--- config.mk ---
export PLATFORM = asap7
export DESIGN_NAME = pipeline_hazard_ctrl_flat
export DESIGN_NICKNAME = d
export VERILOG_FILES = /design/src/rtl/pipeline_hazard_ctrl_if.sv /design/src/rtl/pipeline_hazard_ctrl.sv /design/src/flat_wrapper.sv
export SDC_FILE = /design/constraint.sdc
export NUM_CORES = 1
export LEC_CHECK = 0
export BUFFER_PORTS_ARGS = -buffer_cell BUFx3_ASAP7_75t_R
export CAP_MARGIN = 20
export CORE_MARGIN = 1.2
export CORE_UTILIZATION = 50
export CORNER = TC
export DETAILED_ROUTE_END_ITERATION = 10
export PLACE_DENSITY = 0.78
export SYNTH_ARGS = -nofsm -noshare
export SYNTH_HDL_FRONTEND = slang
export SYNTH_SLANG_ARGS = --single-unit
--- constraint.sdc ---
# times in ps, capacitances in fF
create_clock -name clk -period 350 [get_ports clk]
set_input_delay 70 -clock clk [delete_from_list [all_inputs] [get_ports clk]]
set_output_delay 70 -clock clk [all_outputs]
set_load 0.5 [all_outputs]
--- src/rtl/pipeline_hazard_ctrl_if.sv ---
// Shared stage-control encoding and the hazard-controller port bundle.
// Inputs come from ID/EX/MEM; outputs steer PC and the four pipeline registers.
package pipeline_hazard_pkg;
    localparam int REG_AW = 5;
    typedef logic [REG_AW-1:0] reg_addr_t;
    typedef logic [1:0] ctrl_t;
    localparam ctrl_t CTRL_DEFAULT = 2'b00;
    localparam ctrl_t CTRL_STALLED = 2'b01;
    localparam ctrl_t CTRL_BUBBLE  = 2'b10;
    typedef struct packed {
        ctrl_t pc;
        ctrl_t if_id;
        ctrl_t id_ex;
        ctrl_t ex_mem;
        ctrl_t mem_wb;
    } ctrl_bundle_t;
endpackage

interface pipeline_hazard_ctrl_if #(
    parameter int CNT_W = 32
);
    import pipeline_hazard_pkg::*;

    reg_addr_t          id_rs1_addr_i;
    reg_addr_t          id_rs2_addr_i;
    logic               id_use_rs1_i;
    logic               id_use_rs2_i;
    reg_addr_t          ex_rd_addr_i;
    logic               ex_is_load_i;
    logic               ex_redirect_i;
    logic               mem_req_i;
    logic               mem_ready_i;
    ctrl_t              pc_ctrl_o;
    ctrl_t              if_id_ctrl_o;
    ctrl_t              id_ex_ctrl_o;
    ctrl_t              ex_mem_ctrl_o;
    ctrl_t              mem_wb_ctrl_o;
    logic               mem_timeout_o;
    logic [CNT_W-1:0]   stall_cnt_o;

    modport master (
        output id_rs1_addr_i, id_rs2_addr_i,
        output id_use_rs1_i, id_use_rs2_i,
        output ex_rd_addr_i, ex_is_load_i,
        output ex_redirect_i, mem_req_i, mem_ready_i,
        input  pc_ctrl_o, if_id_ctrl_o, id_ex_ctrl_o,
        input  ex_mem_ctrl_o, mem_wb_ctrl_o,
        input  mem_timeout_o, stall_cnt_o
    );

    modport slave (
        input  id_rs1_addr_i, id_rs2_addr_i,
        input  id_use_rs1_i, id_use_rs2_i,
        input  ex_rd_addr_i, ex_is_load_i,
        input  ex_redirect_i, mem_req_i, mem_ready_i,
        output pc_ctrl_o, if_id_ctrl_o, id_ex_ctrl_o,
        output ex_mem_ctrl_o, mem_wb_ctrl_o,
        output mem_timeout_o, stall_cnt_o
    );
endinterface

--- src/rtl/pipeline_hazard_ctrl.sv ---
// Stage-control sequencer: post-reset flush, MEM wait with watchdog,
// branch redirect and load-use interlock, plus a saturating stall counter.
module pipeline_hazard_ctrl
    import pipeline_hazard_pkg::*;
#(
    parameter int FLUSH_CYCLES = 4,
    parameter int TIMEOUT      = 255,
    parameter int CNT_W        = 32
) (
    input  logic                   clk,
    input  logic                   rst,
    pipeline_hazard_ctrl_if.slave  hz
);

    localparam int FW = $clog2(FLUSH_CYCLES + 1);
    localparam int WW = $clog2(TIMEOUT + 1);

    localparam ctrl_bundle_t P_ALL_DEF = {
        CTRL_DEFAULT, CTRL_DEFAULT, CTRL_DEFAULT,
        CTRL_DEFAULT, CTRL_DEFAULT
    };
    localparam ctrl_bundle_t P_FLUSH = {
        CTRL_STALLED, CTRL_BUBBLE, CTRL_BUBBLE,
        CTRL_BUBBLE, CTRL_BUBBLE
    };
    localparam ctrl_bundle_t P_MEM = {
        CTRL_STALLED, CTRL_STALLED, CTRL_STALLED,
        CTRL_STALLED, CTRL_BUBBLE
    };
    localparam ctrl_bundle_t P_REDIR = {
        CTRL_DEFAULT, CTRL_BUBBLE, CTRL_BUBBLE,
        CTRL_DEFAULT, CTRL_DEFAULT
    };
    localparam ctrl_bundle_t P_LDUSE = {
        CTRL_STALLED, CTRL_STALLED, CTRL_BUBBLE,
        CTRL_DEFAULT, CTRL_DEFAULT
    };
    localparam ctrl_bundle_t P_HALT = {
        CTRL_STALLED, CTRL_STALLED, CTRL_STALLED,
        CTRL_STALLED, CTRL_STALLED
    };

    typedef enum logic [1:0] {
        S_FLUSH,
        S_RUN,
        S_MEM_WAIT,
        S_HALT
    } state_e;

    state_e           state_q, state_d;
    logic [FW-1:0]    flush_cnt_q, flush_cnt_d;
    logic [WW-1:0]    wait_cnt_q, wait_cnt_d;
    logic             timeout_q, timeout_d;
    logic [CNT_W-1:0] stall_cnt_q, stall_cnt_d;

    logic         load_use;
    logic         mem_stall;
    ctrl_bundle_t hzd_ctrl;
    ctrl_bundle_t ctrl;

    // rd==x0 never creates a dependency since x0 is hardwired
    always_comb begin
        load_use = hz.ex_is_load_i
                && (hz.ex_rd_addr_i != '0)
                && ((hz.id_use_rs1_i
                     && hz.id_rs1_addr_i == hz.ex_rd_addr_i)
                 || (hz.id_use_rs2_i
                     && hz.id_rs2_addr_i == hz.ex_rd_addr_i));
        mem_stall = hz.mem_req_i && !hz.mem_ready_i;
    end

    always_comb begin
        hzd_ctrl = P_ALL_DEF;
        priority case (1'b1)
            hz.ex_redirect_i: hzd_ctrl = P_REDIR;
            load_use:         hzd_ctrl = P_LDUSE;
            default:          hzd_ctrl = P_ALL_DEF;
        endcase
    end

    always_comb begin
        state_d     = state_q;
        flush_cnt_d = flush_cnt_q;
        wait_cnt_d  = wait_cnt_q;
        timeout_d   = timeout_q;
        ctrl        = P_ALL_DEF;
        unique case (state_q)
            S_FLUSH: begin
                ctrl        = P_FLUSH;
                flush_cnt_d = flush_cnt_q + FW'(1);
                if (flush_cnt_q == FW'(FLUSH_CYCLES - 1)) begin
                    state_d     = S_RUN;
                    flush_cnt_d = '0;
                end
            end
            S_RUN: begin
                if (mem_stall) begin
                    ctrl       = P_MEM;
                    state_d    = S_MEM_WAIT;
                    wait_cnt_d = WW'(1);
                end else begin
                    ctrl = hzd_ctrl;
                end
            end
            S_MEM_WAIT: begin
                // a ready response outranks the watchdog on the same cycle
                if (hz.mem_ready_i) begin
                    ctrl       = hzd_ctrl;
                    state_d    = S_RUN;
                    wait_cnt_d = '0;
                end else if (wait_cnt_q == WW'(TIMEOUT)) begin
                    ctrl      = P_MEM;
                    state_d   = S_HALT;
                    timeout_d = 1'b1;
                end else begin
                    ctrl       = P_MEM;
                    wait_cnt_d = wait_cnt_q + WW'(1);
                end
            end
            S_HALT: begin
                ctrl = P_HALT;
            end
        endcase
    end

    always_comb begin
        stall_cnt_d = stall_cnt_q;
        if (state_q != S_FLUSH
            && ctrl.pc == CTRL_STALLED
            && !(&stall_cnt_q)) begin
            stall_cnt_d = stall_cnt_q + CNT_W'(1);
        end
    end

    always_ff @(posedge clk or negedge rst) begin
        if (!rst) begin
            state_q     <= S_FLUSH;
            flush_cnt_q <= '0;
            wait_cnt_q  <= '0;
            timeout_q   <= 1'b0;
            stall_cnt_q <= '0;
        end else begin
            state_q     <= state_d;
            flush_cnt_q <= flush_cnt_d;
            wait_cnt_q  <= wait_cnt_d;
            timeout_q   <= timeout_d;
            stall_cnt_q <= stall_cnt_d;
        end
    end

    assign hz.pc_ctrl_o     = ctrl.pc;
    assign hz.if_id_ctrl_o  = ctrl.if_id;
    assign hz.id_ex_ctrl_o  = ctrl.id_ex;
    assign hz.ex_mem_ctrl_o = ctrl.ex_mem;
    assign hz.mem_wb_ctrl_o = ctrl.mem_wb;
    assign hz.mem_timeout_o = timeout_q;
    assign hz.stall_cnt_o   = stall_cnt_q;

endmodule

--- src/flat_wrapper.sv ---
// flat-port wrapper written by rule: the top's interface ports become plain ports
module pipeline_hazard_ctrl_flat import pipeline_hazard_pkg::*;
#(
    parameter int FLUSH_CYCLES = 4,
    parameter int TIMEOUT      = 255,
    parameter int CNT_W        = 32
)
  (clk, rst, hz_id_rs1_addr_i, hz_id_rs2_addr_i, hz_id_use_rs1_i, hz_id_use_rs2_i, hz_ex_rd_addr_i, hz_ex_is_load_i, hz_ex_redirect_i, hz_mem_req_i, hz_mem_ready_i, hz_pc_ctrl_o, hz_if_id_ctrl_o, hz_id_ex_ctrl_o, hz_ex_mem_ctrl_o, hz_mem_wb_ctrl_o, hz_mem_timeout_o, hz_stall_cnt_o);
  pipeline_hazard_ctrl_if #(.CNT_W(CNT_W)) hz_i ();
  input  logic clk;
  input  logic rst;
  input wire logic [$bits(hz_i.id_rs1_addr_i)-1:0] hz_id_rs1_addr_i;
  input wire logic [$bits(hz_i.id_rs2_addr_i)-1:0] hz_id_rs2_addr_i;
  input wire logic [$bits(hz_i.id_use_rs1_i)-1:0] hz_id_use_rs1_i;
  input wire logic [$bits(hz_i.id_use_rs2_i)-1:0] hz_id_use_rs2_i;
  input wire logic [$bits(hz_i.ex_rd_addr_i)-1:0] hz_ex_rd_addr_i;
  input wire logic [$bits(hz_i.ex_is_load_i)-1:0] hz_ex_is_load_i;
  input wire logic [$bits(hz_i.ex_redirect_i)-1:0] hz_ex_redirect_i;
  input wire logic [$bits(hz_i.mem_req_i)-1:0] hz_mem_req_i;
  input wire logic [$bits(hz_i.mem_ready_i)-1:0] hz_mem_ready_i;
  output wire logic [$bits(hz_i.pc_ctrl_o)-1:0] hz_pc_ctrl_o;
  output wire logic [$bits(hz_i.if_id_ctrl_o)-1:0] hz_if_id_ctrl_o;
  output wire logic [$bits(hz_i.id_ex_ctrl_o)-1:0] hz_id_ex_ctrl_o;
  output wire logic [$bits(hz_i.ex_mem_ctrl_o)-1:0] hz_ex_mem_ctrl_o;
  output wire logic [$bits(hz_i.mem_wb_ctrl_o)-1:0] hz_mem_wb_ctrl_o;
  output wire logic [$bits(hz_i.mem_timeout_o)-1:0] hz_mem_timeout_o;
  output wire logic [$bits(hz_i.stall_cnt_o)-1:0] hz_stall_cnt_o;
  assign hz_i.id_rs1_addr_i = hz_id_rs1_addr_i;
  assign hz_i.id_rs2_addr_i = hz_id_rs2_addr_i;
  assign hz_i.id_use_rs1_i = hz_id_use_rs1_i;
  assign hz_i.id_use_rs2_i = hz_id_use_rs2_i;
  assign hz_i.ex_rd_addr_i = hz_ex_rd_addr_i;
  assign hz_i.ex_is_load_i = hz_ex_is_load_i;
  assign hz_i.ex_redirect_i = hz_ex_redirect_i;
  assign hz_i.mem_req_i = hz_mem_req_i;
  assign hz_i.mem_ready_i = hz_mem_ready_i;
  assign hz_pc_ctrl_o = hz_i.pc_ctrl_o;
  assign hz_if_id_ctrl_o = hz_i.if_id_ctrl_o;
  assign hz_id_ex_ctrl_o = hz_i.id_ex_ctrl_o;
  assign hz_ex_mem_ctrl_o = hz_i.ex_mem_ctrl_o;
  assign hz_mem_wb_ctrl_o = hz_i.mem_wb_ctrl_o;
  assign hz_mem_timeout_o = hz_i.mem_timeout_o;
  assign hz_stall_cnt_o = hz_i.stall_cnt_o;
  pipeline_hazard_ctrl #(.FLUSH_CYCLES(FLUSH_CYCLES), .TIMEOUT(TIMEOUT), .CNT_W(CNT_W)) u_core (.clk(clk), .rst(rst), .hz(hz_i));
endmodule
--- asap7_excerpts/config.mk ---
# Excerpt of asap7/config.mk
# A value set with ?= is a default, which the design's own settings replace.
export DONT_USE_CELLS          = *x1p*_ASAP7* *xp*_ASAP7*
export DONT_USE_CELLS          += SDF* ICG*
export PLACE_DENSITY ?= 0.60
export MIN_ROUTING_LAYER       ?= M2
export MIN_CLK_ROUTING_LAYER   ?= M4
export MAX_ROUTING_LAYER       ?= M7
--- asap7_excerpts/tech.lef ---
# Excerpt of asap7/lef/asap7_tech_1x_201209.lef
LAYER M1
  TYPE ROUTING ;
  DIRECTION VERTICAL ;
  PITCH 0.036 ;
  WIDTH 0.018 ;
END M1
LAYER M2
  TYPE ROUTING ;
  DIRECTION HORIZONTAL ;
  WIDTH 0.018 ;
  PITCH 0.045 0.036 ;
END M2
LAYER M3
  TYPE ROUTING ;
  DIRECTION VERTICAL ;
  PITCH 0.036 ;
  WIDTH 0.018 ;
END M3
LAYER M4
  TYPE ROUTING ;
  DIRECTION HORIZONTAL ;
  PITCH 0.048 ;
  WIDTH 0.024 ;
END M4
LAYER M5
  TYPE ROUTING ;
  DIRECTION VERTICAL ;
  PITCH 0.048 ;
  WIDTH 0.024 ;
END M5
LAYER M6
  TYPE ROUTING ;
  DIRECTION HORIZONTAL ;
  PITCH 0.064 ;
  WIDTH 0.032 ;
END M6
LAYER M7
  TYPE ROUTING ;
  DIRECTION VERTICAL ;
  PITCH 0.064 ;
  WIDTH 0.032 ;
  TYPE ROUTING ;
  DIRECTION VERTICAL ;
END M7
# Excerpt of asap7/lef/asap7sc7p5t_28_R_1x_220121a.lef
SITE asap7sc7p5t
  CLASS CORE ;
  SIZE 0.054 BY 0.270 ;
END asap7sc7p5t
--- asap7_excerpts/setRC.tcl ---
# Excerpt of asap7/setRC.tcl
# kohm/um and fF/um, for estimates until the routed wires are extracted.
set_layer_rc -layer M2 -resistance 4.62311E-02 -capacitance 1.84542E-01
set_layer_rc -layer M3 -resistance 3.63251E-02 -capacitance 1.53955E-01
set_layer_rc -layer M4 -resistance 2.03083E-02 -capacitance 1.89434E-01
set_layer_rc -layer M5 -resistance 1.93005E-02 -capacitance 1.71593E-01
set_layer_rc -layer M6 -resistance 1.18619E-02 -capacitance 1.76146E-01
set_layer_rc -layer M7 -resistance 1.25311E-02 -capacitance 1.47030E-01
set_wire_rc -signal -resistance 3.23151E-02 -capacitance 1.73323E-01
set_wire_rc -clock -resistance 5.13971E-02 -capacitance 1.44549E-01
--- asap7_excerpts/cells.lib ---
/* An excerpt, not the whole library; the values are those that the flow read. Cells: for some kinds
   of gate, the type with the most total area after synthesis of run 1. It also covers part of the
   worst setup path after synthesis of run 1. Some of that path's arcs have their delay table, in
   full. Of an arc's conditions, only those that set its delay on the path are kept. All files have
   the units and conditions of the first. Other cells, attributes and tables are omitted. */
/* asap7/lib/NLDM/asap7sc7p5t_INVBUF_RVT_TT_nldm_220122.lib.gz */
library (asap7sc7p5t_INVBUF_RVT_TT_nldm_211120) {
  delay_model : table_lookup;
  capacitive_load_unit (1,ff);
  leakage_power_unit : "1pW";
  time_unit : "1ps";
  voltage_unit : "1V";
  input_threshold_pct_fall : 50;
  input_threshold_pct_rise : 50;
  nom_temperature : 25;
  nom_voltage : 0.7;
  output_threshold_pct_fall : 50;
  output_threshold_pct_rise : 50;
  slew_lower_threshold_pct_fall : 10;
  slew_lower_threshold_pct_rise : 10;
  slew_upper_threshold_pct_fall : 90;
  slew_upper_threshold_pct_rise : 90;
  operating_conditions (PVT_0P7V_25C) {
    process : 1;
    temperature : 25;
    voltage : 0.7;
  }
  cell (INVx1_ASAP7_75t_R) {
    area : 0.04374;
    leakage_power () {
      value : 51.1588;
    }
    pin (Y) {
      direction : output;
      function : "!A";
    }
    pin (A) {
      direction : input;
      capacitance : 0.619928;
    }
  }
}
/* asap7/lib/NLDM/asap7sc7p5t_SEQ_RVT_TT_nldm_220123.lib */
library (asap7sc7p5t_SEQ_RVT_TT_nldm_220123) {
  cell (DFFASRHQNx1_ASAP7_75t_R) {
    area : 0.37908;
    leakage_power () {
      value : 288.555;
    }
    pin (QN) {
      direction : output;
      function : "IQN";
    }
    pin (CLK) {
      direction : input;
      capacitance : 0.462899;
    }
    pin (D) {
      direction : input;
      capacitance : 0.561679;
    }
    pin (RESETN) {
      direction : input;
      capacitance : 0.73979;
    }
    pin (SETN) {
      direction : input;
      capacitance : 1.07945;
    }
    ff (IQN,IQNN) {
      clear : "!SETN";
      clocked_on : "CLK";
      next_state : "!D";
      preset : "!RESETN";
    }
  }
}
/* asap7/lib/NLDM/asap7sc7p5t_SIMPLE_RVT_TT_nldm_211120.lib.gz */
library (asap7sc7p5t_SIMPLE_RVT_TT_nldm_211120) {
  lu_table_template (delay_template_7x7_x1) {
    variable_1 : input_net_transition;
    variable_2 : total_output_net_capacitance;
  }
  cell (NOR2x1_ASAP7_75t_R) {
    area : 0.08748;
    pin (Y) {
      direction : output;
      function : "(!A * !B)";
      timing () {
        related_pin : "B";
        timing_sense : negative_unate;
        timing_type : combinational;
        cell_rise (delay_template_7x7_x1) {
          index_1 ("5, 10, 20, 40, 80, 160, 320");
          index_2 ("0.72, 1.44, 2.88, 5.76, 11.52, 23.04, 46.08");
          values ( \
            "8.21993, 11.1629, 16.8677, 28.0452, 50.4656, 95.2178, 184.709", \
            "9.71345, 12.7294, 18.3724, 29.6078, 52.0548, 96.8005, 186.4", \
            "12.2779, 15.8252, 21.623, 32.8967, 55.2697, 99.886, 189.438", \
            "15.6756, 20.4139, 27.8606, 39.4473, 61.8779, 106.531, 195.971", \
            "19.9003, 26.358, 36.3008, 51.8688, 75.5422, 120.47, 208.914", \
            "25.2662, 33.8815, 47.4124, 68.0857, 99.8104, 147.629, 237.408", \
            "31.9081, 43.0836, 61.2083, 89.1961, 132.093, 195.567, 292.277" \
          );
        }
      }
    }
    pin (A) {
      direction : input;
      capacitance : 1.00136;
    }
    pin (B) {
      direction : input;
      capacitance : 1.01718;
    }
  }
  cell (OR4x1_ASAP7_75t_R) {
    area : 0.10206;
    pin (Y) {
      direction : output;
      function : "(A) + (B) + (C) + (D)";
      timing () {
        related_pin : "D";
        timing_sense : positive_unate;
        timing_type : combinational;
        cell_fall (delay_template_7x7_x1) {
          index_1 ("5, 10, 20, 40, 80, 160, 320");
          index_2 ("0.72, 1.44, 2.88, 5.76, 11.52, 23.04, 46.08");
          values ( \
            "36.674, 40.7448, 47.3437, 58.3922, 78.1093, 115.792, 190.54", \
            "37.6846, 41.7428, 48.3407, 59.393, 79.099, 116.809, 191.546", \
            "39.549, 43.6281, 50.2253, 61.2706, 80.98, 118.685, 193.412", \
            "42.9612, 47.0284, 53.5922, 64.6341, 84.3385, 122.039, 196.768", \
            "47.8582, 52.0525, 58.8766, 70.0989, 89.9795, 127.712, 202.461", \
            "54.7942, 59.236, 66.3184, 77.8726, 98.0583, 136.125, 210.858", \
            "65.7483, 70.5089, 78.165, 90.1969, 110.737, 148.931, 224.166" \
          );
        }
      }
    }
    pin (A) {
      direction : input;
      capacitance : 0.596175;
    }
    pin (B) {
      direction : input;
      capacitance : 0.551855;
    }
    pin (C) {
      direction : input;
      capacitance : 0.547777;
    }
    pin (D) {
      direction : input;
      capacitance : 0.567232;
    }
  }
  cell (XNOR2x1_ASAP7_75t_R) {
    area : 0.17496;
    pin (Y) {
      direction : output;
      function : "(A * B) + (!A * !B)";
      timing () {
        related_pin : "B";
        timing_sense : positive_unate;
        timing_type : combinational;
        when : "A";
        cell_rise (delay_template_7x7_x1) {
          index_1 ("5, 10, 20, 40, 80, 160, 320");
          index_2 ("0.72, 1.44, 2.88, 5.76, 11.52, 23.04, 46.08");
          values ( \
            "19.3658, 21.4455, 24.9626, 31.2122, 42.8839, 65.7244, 111.225", \
            "20.511, 22.589, 26.14, 32.3842, 44.0577, 66.9062, 112.406", \
            "22.8288, 24.8575, 28.4191, 34.6626, 46.3444, 69.1634, 114.738", \
            "26.5616, 28.6793, 32.3506, 38.7145, 50.4464, 73.3085, 118.831", \
            "32.2689, 34.4642, 38.1911, 44.6538, 56.5189, 79.5159, 125.016", \
            "40.1021, 42.4455, 46.3233, 52.9193, 64.8515, 87.8972, 133.835", \
            "50.396, 53.0835, 57.3346, 64.2145, 76.3749, 99.424, 145.03" \
          );
        }
      }
    }
    pin (A) {
      direction : input;
      capacitance : 1.51956;
    }
    pin (B) {
      direction : input;
      capacitance : 1.51635;
    }
  }
  cell (XNOR2x2_ASAP7_75t_R) {
    area : 0.16038;
    leakage_power () {
      value : 236.537;
    }
    pin (Y) {
      direction : output;
      function : "(A * B) + (!A * !B)";
    }
    pin (A) {
      direction : input;
      capacitance : 0.972655;
    }
    pin (B) {
      direction : input;
      capacitance : 0.940348;
    }
  }
}
# Cells and area after synthesis of run 1, for the excerpt's cell types
# synth_cells_by_type
cell	n	area_um2
DFFASRHQNx1	46	17.438
XNOR2x2	23	3.689
INVx1	48	2.100
OR4x1	20	2.041
NOR2x1	15	1.312
XNOR2x1	5	0.875
other types (28)	118	12.145
total	275	39.599

# Worst setup path after synthesis of run 1, arc by arc
# Ideal clock, no wire load.
# synth_path_start
kind	register -> register
launch_clock_arrival_ps	0.0
# synth_path_arcs
cell	pins	edge_in_out	input_transition_ps	fanout	output_load_fF	cell_delay_ps	out_arrival_ps
DFFASRHQNx1	CLK to QN	rise to fall	0.0	4	3.23	67.1	67.1
OR4x1	C to Y	fall to fall	40.4	5	2.79	53.2	120.3
OR3x1	B to Y	fall to fall	28.4	7	4.95	49.8	170.1
OR4x1	D to Y	fall to fall	39.7	1	0.63	42.4	212.5
BUFx3	A to Y	fall to fall	13.5	6	5.32	25.0	237.6
NOR2x1	B to Y	fall to rise	16.6	2	1.55	15.2	252.8
AND4x1	D to Y	rise to rise	20.9	2	2.47	41.3	294.1
XNOR2x1	B to Y	rise to rise	29.5	1	0.56	24.1	318.2
# synth_path_end
arrival_time_ps	318.2
required_time_ps	321.4
slack_ps	3.1

==> results of run 1 <==
## worst max-delay path: stages, from the launching register on
cell and delay [ps]:
DFFASRHQNx1 74, OR3x1 40, OR5x1 57, OR3x1 40
OA211x2 55, AND3x2 33, XNOR2x2 29
## cell families after synthesis
family                 synth area share [%]
AND/OR/NAND/NOR                        24.0
buffers and inverters                  7.22
flip-flops                             44.0
AO/OA/AOI/OAI                          12.2
XOR/XNOR                               12.3
other                                 0.221
## worst max path at each step
stage / from / to / slack (ps) / cells after the start
6_report: u_core.hz.stall_cnt_o[24] / u_core.hz.stall_cnt_o[14] / 5 / 6
5_1_grt: u_core.hz.stall_cnt_o[24] / u_core.hz.stall_cnt_o[14] / 0.4 / 6
4_1_cts: u_core.state_q[0] / hz_if_id_ctrl_o[0] / -0.1 / 6
3_5_place_dp: hz_ex_rd_addr_i[3] / u_core.hz.stall_cnt_o[25] / 5 / 7
3_3_place_gp: hz_ex_rd_addr_i[3] / u_core.hz.stall_cnt_o[25] / 9 / 7
2_1_floorplan: u_core.hz.stall_cnt_o[2] / u_core.hz.stall_cnt_o[25] / 3 / 7
## routing by layer
| metal | part of all wire, % | routed length, um |
|---|---|---|
| M7 | 0 | 0 |
| M6 | 0 | 0 |
| M5 | 4.2 | 32 |
| M4 | 10 | 77 |
| M3 | 51 | 389 |
| M2 | 35 | 264 |
## power groups by stage
stage | registers, W | clock network [W] | logic, W
5_1_grt | 0.000198 | 0.0000916 | 0.000318
3_3_place_gp | 0.000201 | 0 | 0.000282
3_5_place_dp | 0.000202 | 0 | 0.000286
2_1_floorplan | 0.000206 | 0 | 0.000184
4_1_cts | 0.000196 | 0.0000871 | 0.000292
6_report | 0.000196 | 0.0000863 | 0.000301
## what timing repair did
item                       4_1_cts  5_1_grt
resized for setup                1        4
pin swaps                        0        3
setup buffers                    1        6
setup endpoints to repair        3        5
## sequential cells by signal, indices dropped and copies added, names as in the netlist
register	count
u_core.hz.stall_cnt_o	32
u_core.state_q	2
u_core.hz.mem_timeout_o	1
u_core.wait_cnt_q	8
u_core.flush_cnt_q	3
## cells in the final DEF, fill, tap and decap left out, types with 3 or more instances in the layout
| cell type | n |
|---|---|
| AND2x2 | 13 |
| AND3x1 | 6 |
| AND3x2 | 3 |
| AND4x1 | 5 |
| AO21x1 | 3 |
| AOI21x1 | 11 |
| BUFx2 | 5 |
| BUFx3 | 97 |
| DFFASRHQNx1 | 46 |
| INVx1 | 48 |
| NAND2x1 | 4 |
| NOR2x1 | 15 |
| OA21x2 | 9 |
| OAI21x1 | 9 |
| OR2x2 | 8 |
| OR3x1 | 11 |
| OR4x1 | 20 |
| OR5x1 | 8 |
| TIEHIx1 | 46 |
| XNOR2x1 | 5 |
| XNOR2x2 | 23 |
## layout make-up
type / instances / area share, %
multi-input cells: 170 / 37.2
flip-flops and latches: 46 / 33.5
repair buffers: 97 / 16.3
inverters: 48 / 4.03
tie cells: 47 / 3.95
well taps: 64 / 3.58
clock buffers: 7 / 1.48
## per-stage QoR
stage	TNS (ps)	power (W)	instance area, um2	hold WS, ps
global placement	0	0.000483	50.6	56.0
global route	0	0.000607	52.1	26.6
CTS	-0.114	0.000575	51.6	27.0
detailed placement	0	0.000488	50.6	56.0
finish	0	0.000584	52.1	26.2
floorplan	0	0.000390	41.6	48.8
==> flow_summary_export.csv, run 1 <==
group,metric,value,unit
run_status,status,"finished clean",
sta,worst_pin_slew,144,ps
yosys,yosys-top-cells-area,"DFFASRHQNx1 (44%), XNOR2x2 (9.3%), INVx1 (5.3%), OR4x1 (5.2%), NOR2x1 (3.3%)",
grt,grt_max_degree,47,
finish,fillers,423,
clocking,postCtsHoldBufs,0,
drt,drt_iter0_drc,73,
drt,first_pass_iters,3,
grt,grtUsagem4,2.76,%
sta,fin_skew,5.87,ps
drt,vias,2930,
sta,relSlewSlack,55.0,%
drt,wl_per_cell,1.60,um
clocking,cts_sinks,46,
grt,busiest_layer,"M3",
power_and_ir_drop,vdd_ir_drop_max,2.97,mV
power_and_ir_drop,power_frac_clock,14.8,%
clocking,clock-root-buffer,"BUFx2",
finish,multiInputGateArea,19.4,um2
yosys,ys_seq_area_share,44.0,%
clocking,tritoncts,"built",
setup_path,critPathLaunchType,"register",
clocking,clk_pin_slew,41,ps
hold_path,min_path_type,"input pin to async pin",
setup_path,worstSetupPathType,"register to register",
grt,grt_overflow,0,
sta,slew_viol_final,0,
power_and_ir_drop,switching_share,35.3,%
placed_design,post-place-ws,5.05,ps
finish,drive_gt1_share,41.0,%
power_and_ir_drop,p_int,0.000377,W
floorplanning,start_util,51.8,%
floorplanning,core-area,76.5,um2
yosys,netlist_area,39.6,um2
yosys,synth_cells,275,
sta,setup_slack,5.08,ps
clocking,numCtsBuffers,5,
floorplanning,fp.dieW,11.3,um
setup_path,r2r_setup_slack,5,ps
sta,hold_viol,0,
finish,fin_nets,438,
grt,grtUsagem2,15.4,%
placed_design,post-dp-hpwl,610,um
clocking,htree_levels,2,
grt,grtUsagem3,16.4,%
setup_path,crit_path_end_kind,"register",
power_and_ir_drop,p_seq_share,33.6,%
grt,grt.total_usage,7.57,%
run,drv_cap,0,
placed_design,gp_congestion,0.579,
sta,period_needed,345,ps
sta,fin_crit_sh,98.5,%
placed_design,dp_cells,466,
sta,finalSetupViolations,0,
yosys,synth.most_common_cell,"INVx1",
sta,fmax,2900,MHz
floorplanning,die_height,11.3,um
sta,grt_setup_unrepaired,"no",
drt,wl,765,um
yosys,synth_common_cells,"INVx1 (48), DFFASRHQNx1 (46), XNOR2x2 (23)",
grt,grt_pass1_wl,1.26,mm
placed_design,io_buffer_count,64,
yosys,synth_ff_type,"DFFASRHQNx1",
floorplanning,fp-row-count,32,
floorplanning,die-area,128,um2
finish,final_cells,479,
finish,fin_util,68.1,%
setup_path,reg2reg_to,"u_core.hz.stall_cnt_o[14]",
yosys,avgSynthCellArea,0.144,um2
clocking,cts.path.max_buffers,2,
drt,final_antenna_net_count,0,
setup_path,crit_fanout,12,
power_and_ir_drop,powerDensity,11200,nW/um2
yosys,synth_top_area_share,44.0,%
floorplanning,num_io_pins,66,
power_and_ir_drop,power_leakage,44.3,nW
drt,post-route-drc-count,0,
yosys,yosys.area.top_type,"DFFASRHQNx1",
setup_path,cp_data_required_time,389,ps
power_and_ir_drop,switching_power,0.000206,W
yosys,ys_types,34,
finish,syn_to_final_growth,31.6,%
drt,routed_via_density,6.12,
setup_path,reg2regPathDepth,6,
finish,ff_latch_area,17.4,um2
yosys,synthArstFlopShare,100,%
setup_path,timing.rr.start,"u_core.hz.stall_cnt_o[24]",
yosys,ys_warn_count,1,
setup_path,worstPathArrival,384,ps
yosys,synth-seq-cells,46,
finish,diodes,0,
grt,grt_pass1_vias,2954,
power_and_ir_drop,p_comb_share,51.6,%
clocking,clkLatencyLatePin,55,ps
Power figures use the tool's default switching activity.
==> run 2, diff against run 1 <==
--- a/config.mk
+++ b/config.mk
@@ -8,10 +8,10 @@
 export BUFFER_PORTS_ARGS = -buffer_cell BUFx3_ASAP7_75t_R
 export CAP_MARGIN = 20
 export CORE_MARGIN = 1.2
-export CORE_UTILIZATION = 50
+export CORE_UTILIZATION = 45
 export CORNER = TC
 export DETAILED_ROUTE_END_ITERATION = 10
-export PLACE_DENSITY = 0.78
+export PLACE_DENSITY = 0.72
 export SYNTH_ARGS = -nofsm -noshare
 export SYNTH_HDL_FRONTEND = slang
 export SYNTH_SLANG_ARGS = --single-unit
==> run 2 against run 1 <==
  * Sequential share of layout area decreased by 0.95 points
  * Critical endpoint is now hz_if_id_ctrl_o[0]
  * Worst setup slack improved by 6.5 ps
  * Fmax increased by 1.9%
  * Largest cell class unchanged
  * Via count increased by 0.78%
  * Sequential power about the same
  * First-iteration DRC count increased by 11%
  * Cell count increased by 3.8%
  * Highest routed layer unchanged
  * Clock-buffer cell count unchanged
  * Core utilization decreased by 5.2 points
  * Non-clock buffer count increased by 13
  * Cell area increased by 2.9%
  * Flip-flop and latch count unchanged
==> flow_summary_export.csv, run 2 (same netlist as run 1, synthesis figures left out) <==
group,metric,value,unit
floorplanning,fp-row-count,34,
sta,relSlewSlack,56.6,%
grt,grt_pass1_wl,1.24,mm
sta,period_needed,338,ps
clocking,clk_pin_slew,40,ps
grt,grt_overflow,0,
finish,final_common_cell,"BUFx3",
setup_path,timing.rr.start,"u_core.hz.stall_cnt_o[19]",
floorplanning,die-area,139,um2
floorplanning,start_util,46.4,%
sta,fin_skew,6.52,ps
drt,wl_per_cell,1.56,um
sta,finalSetupViolations,0,
drt,vias,2953,
drt,final_antenna_net_count,0,
placed_design,gp_congestion,0.550,
floorplanning,die_height,11.8,um
setup_path,crit_slowest_cell,"DFFASRHQNx1",
sta,hold_viol,0,
clocking,numCtsBuffers,5,
setup_path,crit_path_end_kind,"output pin",
setup_path,worstPathArrival,268,ps
drt,first_pass_iters,2,
finish,fin_nets,452,
clocking,cts.path.max_buffers,2,
grt,grt.total_usage,6.76,%
run,drv_cap,0,
drt,post-route-drc-count,0,
setup_path,worstSetupPathType,"register to output pin",
power_and_ir_drop,power_leakage,46.6,nW
placed_design,post-dp-hpwl,607,um
setup_path,r2r_setup_slack,21,ps
finish,diodes,0,
setup_path,max_stage_delay,73,ps
setup_path,critPathLaunchType,"register",
clocking,postCtsHoldBufs,0,
clocking,cts_sinks,46,
drt,wl,775,um
power_and_ir_drop,powerDensity,11300,nW/um2
finish,fin_util,62.9,%
placed_design,io_buffer_count,64,
finish,syn_to_final_growth,35.4,%
setup_path,reg2regPathDepth,7,
run_status,status,"finished clean",
finish,final_cells,497,
clocking,clock-root-buffer,"BUFx2",
floorplanning,num_io_pins,66,
finish,final_cell_mix,"BUFx3 (109), INVx1 (48), DFFASRHQNx1 (46), TIEHIx1 (46), XNOR2x2 (23)",
drt,routed_via_density,5.94,
setup_path,cp_data_required_time,280,ps
finish,ff_latch_area,17.4,um2
hold_path,min_path_type,"input pin to async pin",
clocking,htree_levels,2,
sta,worst_pin_slew,139,ps
floorplanning,core-area,85.3,um2
grt,grt_max_degree,47,
finish,multiInputGateArea,19.6,um2
clocking,clkLatencyLatePin,56,ps
sta,grt_setup_unrepaired,"no",
clocking,tritoncts,"built",
power_and_ir_drop,p_total,0.000604,W
setup_path,reg2reg_to,"u_core.hz.stall_cnt_o[22]",
finish,drive_gt1_share,42.4,%
setup_path,crit_fanout,6,
sta,fin_crit_sh,96.7,%
sta,fmax,2950,MHz
setup_path,crit_chain,"AOI21x1, AO21x2, AO221x1, NAND2x2, INVx1, BUFx3",
finish,largest_reg_flops,32,
sta,slew_viol_final,0,
drt,drt_iter0_drc,81,
floorplanning,fp.dieW,11.8,um
grt,grt_pass1_vias,2797,
power_and_ir_drop,vdd_ir_drop_max,3.48,mV
placed_design,dp_cells,476,
sta,setup_tns,0,ps
finish,fillers,479,
-- run 2: through the flow --
stage	hold WS, ps	worst slack (ps)	cell area [um2]
CTS	29.4	0.681	52.2
floorplan	48.8	3.15	41.6
finish	27.9	11.6	53.6
detailed placement	57.1	5.23	51.3
global placement	55.9	7.78	51.3
global route	29.4	1.58	53.6
-- run 2: metal layers --
layer  GRT usage [%]  routed length [um]  vias up
M2              14.9                 297     1591
M5              2.16                  34        0
M7                 0                   0        -
M4              2.71                  72       38
M3              13.4                 370      155
M6                 0                   0        0
M1                 -                   -     1169
-- run 2: worst max-delay path by stage --
stage | start | end | slack (ps) | cells after the start
after floorplan | u_core.hz.stall_cnt_o[2] | u_core.hz.stall_cnt_o[25] | 3 | 7
after global placement | hz_ex_rd_addr_i[3] | u_core.hz.stall_cnt_o[25] | 8 | 7
after detailed placement | hz_ex_rd_addr_i[3] | u_core.hz.stall_cnt_o[25] | 5 | 7
after CTS | u_core.hz.stall_cnt_o[22] | u_core.hz.stall_cnt_o[19] | 0.7 | 7
after global routing | u_core.state_q[1] | hz_id_ex_ctrl_o[1] | 2 | 7
final | u_core.state_q[1] | hz_if_id_ctrl_o[0] | 12 | 6
-- run 2: worst max-delay path, delay by kind of cell, from the launching register on --
| family | cells | cell delay (ps) |
|---|---|---|
| AO/OA/AOI/OAI | 3 | 86 |
| buffers and inverters | 2 | 29 |
| flip-flops | 1 | 73 |
| AND/OR/NAND/NOR | 1 | 24 |
-- run 2: final cells by class --
class                           instances  area share (%)
Multi-Input combinational cell        171            36.5
Tap cell                               68            3.70
Timing Repair Buffer                  110            18.1
Tie cell                               47            3.83
Sequential cell                        46            32.5
Inverter                               48            3.92
Clock buffer                            7            1.44
-- run 2: what timing repair did --
item	4_1_cts	5_1_grt
pin swaps	0	4
gates cloned	0	1
setup buffers	0	13
resized for setup	2	2
endpoints found under the setup margin	2	17
-- run 2: power by group --
part	internal, W	total, W	switching, W
logic	0.000180	0.000321	0.000141
clock network	0.0000386	0.0000868	0.0000482
registers	0.000174	0.000196	0.0000224
==> run 3, diff against run 2 <==
--- a/config.mk
+++ b/config.mk
@@ -12,6 +12,7 @@
 export CORNER = TC
 export DETAILED_ROUTE_END_ITERATION = 10
 export PLACE_DENSITY = 0.72
+export RECOVER_POWER = 50
 export SYNTH_ARGS = -nofsm -noshare
 export SYNTH_HDL_FRONTEND = slang
 export SYNTH_SLANG_ARGS = --single-unit
==> run 3 against run 2 <==
  * Clock-buffer cell count stayed put
  * Worst setup slack barely moved
  * Via count increased by 0.17%
  * Routed wire length stayed put
  * Core utilization down 0.27 points
  * Fmax about the same
  * Largest cell class unchanged
  * Die area unchanged
  * Clock power hardly changed
  * Global-route usage stayed put
  * Flip-flop and latch count is the same
  * Cell count unchanged
==> flow_summary_export.csv, run 3 (same netlist as run 1, synthesis figures left out) <==
group,metric,value,unit
grt,grtUsagem3,13.4,%
sta,finalSetupViolations,0,
finish,fin_nets,452,
clocking,cts.path.max_buffers,2,
floorplanning,fp-row-count,34,
drt,final_antenna_net_count,0,
hold_path,min_path_type,"input pin to async pin",
run,drv_cap,0,
drt,first_pass_iters,2,
setup_path,reg2regPathDepth,6,
finish,diodes,0,
grt,grt_overflow,0,
finish,fillers,483,
finish,fin_util,62.6,%
finish,drive_gt1_share,42.4,%
clocking,htree_levels,2,
floorplanning,num_io_pins,66,
sta,fin_crit_sh,96.7,%
sta,setup_tns,0,ps
sta,fmax,2950,MHz
drt,routed_via_density,5.95,
clocking,cts_sinks,46,
clocking,postCtsHoldBufs,0,
drt,post-route-drc-count,0,
sta,slew_viol_final,0,
setup_path,max_stage_delay,73,ps
setup_path,crit_chain,"AOI21x1, AO21x2, AO221x1, NAND2x2, INVx1, BUFx3",
sta,relSlewSlack,37.8,%
finish,final_cell_mix,"BUFx3 (93), INVx1 (48), DFFASRHQNx1 (46), TIEHIx1 (46), XNOR2x2 (23)",
setup_path,r2r_setup_slack,21,ps
floorplanning,core-area,85.3,um2
sta,fin_skew,6.51,ps
sta,worst_pin_slew,199,ps
grt,grt_pass1_wl,1.24,mm
clocking,clock-root-buffer,"BUFx2",
floorplanning,die-area,139,um2
finish,syn_to_final_growth,34.8,%
placed_design,post-dp-hpwl,607,um
floorplanning,fp.dieW,11.8,um
floorplanning,start_util,46.4,%
finish,ff_latch_area,17.4,um2
clocking,numCtsBuffers,5,
clocking,clkLatencyLatePin,56,ps
power_and_ir_drop,vdd_ir_drop_max,3.47,mV
finish,final_common_cell,"BUFx3",
sta,period_needed,338,ps
grt,grt_max_degree,47,
setup_path,crit_slowest_cell,"DFFASRHQNx1",
setup_path,worstSetupPathType,"register to output pin",
finish,multiInputGateArea,19.6,um2
placed_design,gp_congestion,0.550,
power_and_ir_drop,power_leakage,45.7,nW
grt,grt.total_usage,6.76,%
clocking,tritoncts,"built",
sta,grt_setup_unrepaired,"no",
setup_path,critPathLaunchType,"register",
grt,busiest_layer,"M2",
sta,hold_viol,0,
floorplanning,die_height,11.8,um
drt,drt_iter0_drc,81,
finish,largest_reg_flops,32,
drt,wl_per_cell,1.56,um
grt,grt_pass1_vias,2797,
drt,wl,775,um
setup_path,cp_data_required_time,280,ps
grt,grtUsagem2,14.9,%
clocking,clk_pin_slew,39,ps
setup_path,crit_fanout,6,
drt,vias,2958,
setup_path,worstPathArrival,268,ps
placed_design,io_buffer_count,64,
power_and_ir_drop,powerDensity,11300,nW/um2
grt,grtUsagem4,2.71,%
setup_path,crit_path_end_kind,"output pin",
run_status,status,"finished clean",
-- run 3: per-stage QoR --
stage,power [W],std cells,setup slack [ps],hold WS (ps),instance area (um2)
after floorplan,0.000390,320,3.15,48.8,41.6
after global placement,0.000486,476,7.78,55.9,51.3
after detailed placement,0.000488,476,5.23,57.1,51.3
after CTS,0.000575,483,0.681,29.4,52.2
after global routing,0.000626,497,1.58,51.6,53.4
final,0.000602,497,11.5,47.9,53.4
-- run 3: power by group --
group	switching (W)	total, W	internal (W)
logic	0.000140	0.000319	0.000179
clock network	0.0000482	0.0000867	0.0000386
registers	0.0000224	0.000196	0.000174
-- run 3: path summary, 6_finish.rpt --
path / endpoint / start
worst max-delay path: hz_if_id_ctrl_o[0] / u_core.state_q[1]
worst min-delay path: u_core.wait_cnt_q[2] / rst
worst max register to register: u_core.hz.stall_cnt_o[14] / u_core.hz.stall_cnt_o[21]
worst min register to register: u_core.flush_cnt_q[2] / u_core.flush_cnt_q[2]
max in group asynchronous: u_core.hz.stall_cnt_o[14] / rst
min in group clk: u_core.flush_cnt_q[2] / u_core.flush_cnt_q[2]
-- run 3: worst max-delay path, delay by kind of cell (launching register included) --
family,cells,cell delay [ps]
and+or+nand+nor,1,24
DFF,1,73
buffers and inverters,2,29
AOI/OAI and AO/OA,3,86
-- run 3: layer usage --
metal	share of wire, %	wire [um]	vias to the layer above
M1	-	-	1169
M2	38	295	1589
M3	48	370	162
M4	9.7	75	38
M5	4.4	34	0
M6	0	0	0
M7	0	0	-
-- run 3: cell type report --
class                      instances  share of cell area [%]
timing repair buffer             110                    17.7
clock buffer                       7                    1.45
sequential                        46                    32.7
tap                               68                    3.71
multi-input combinational        171                    36.7
inverter                          48                    3.93
tie                               47                    3.85
-- run 3: repair_timing --
action	4_1_cts	5_1_grt
cloned	0	1
resized for setup	2	2
setup endpoints to repair	2	17
setup buffers	0	13
pin swaps	0	4
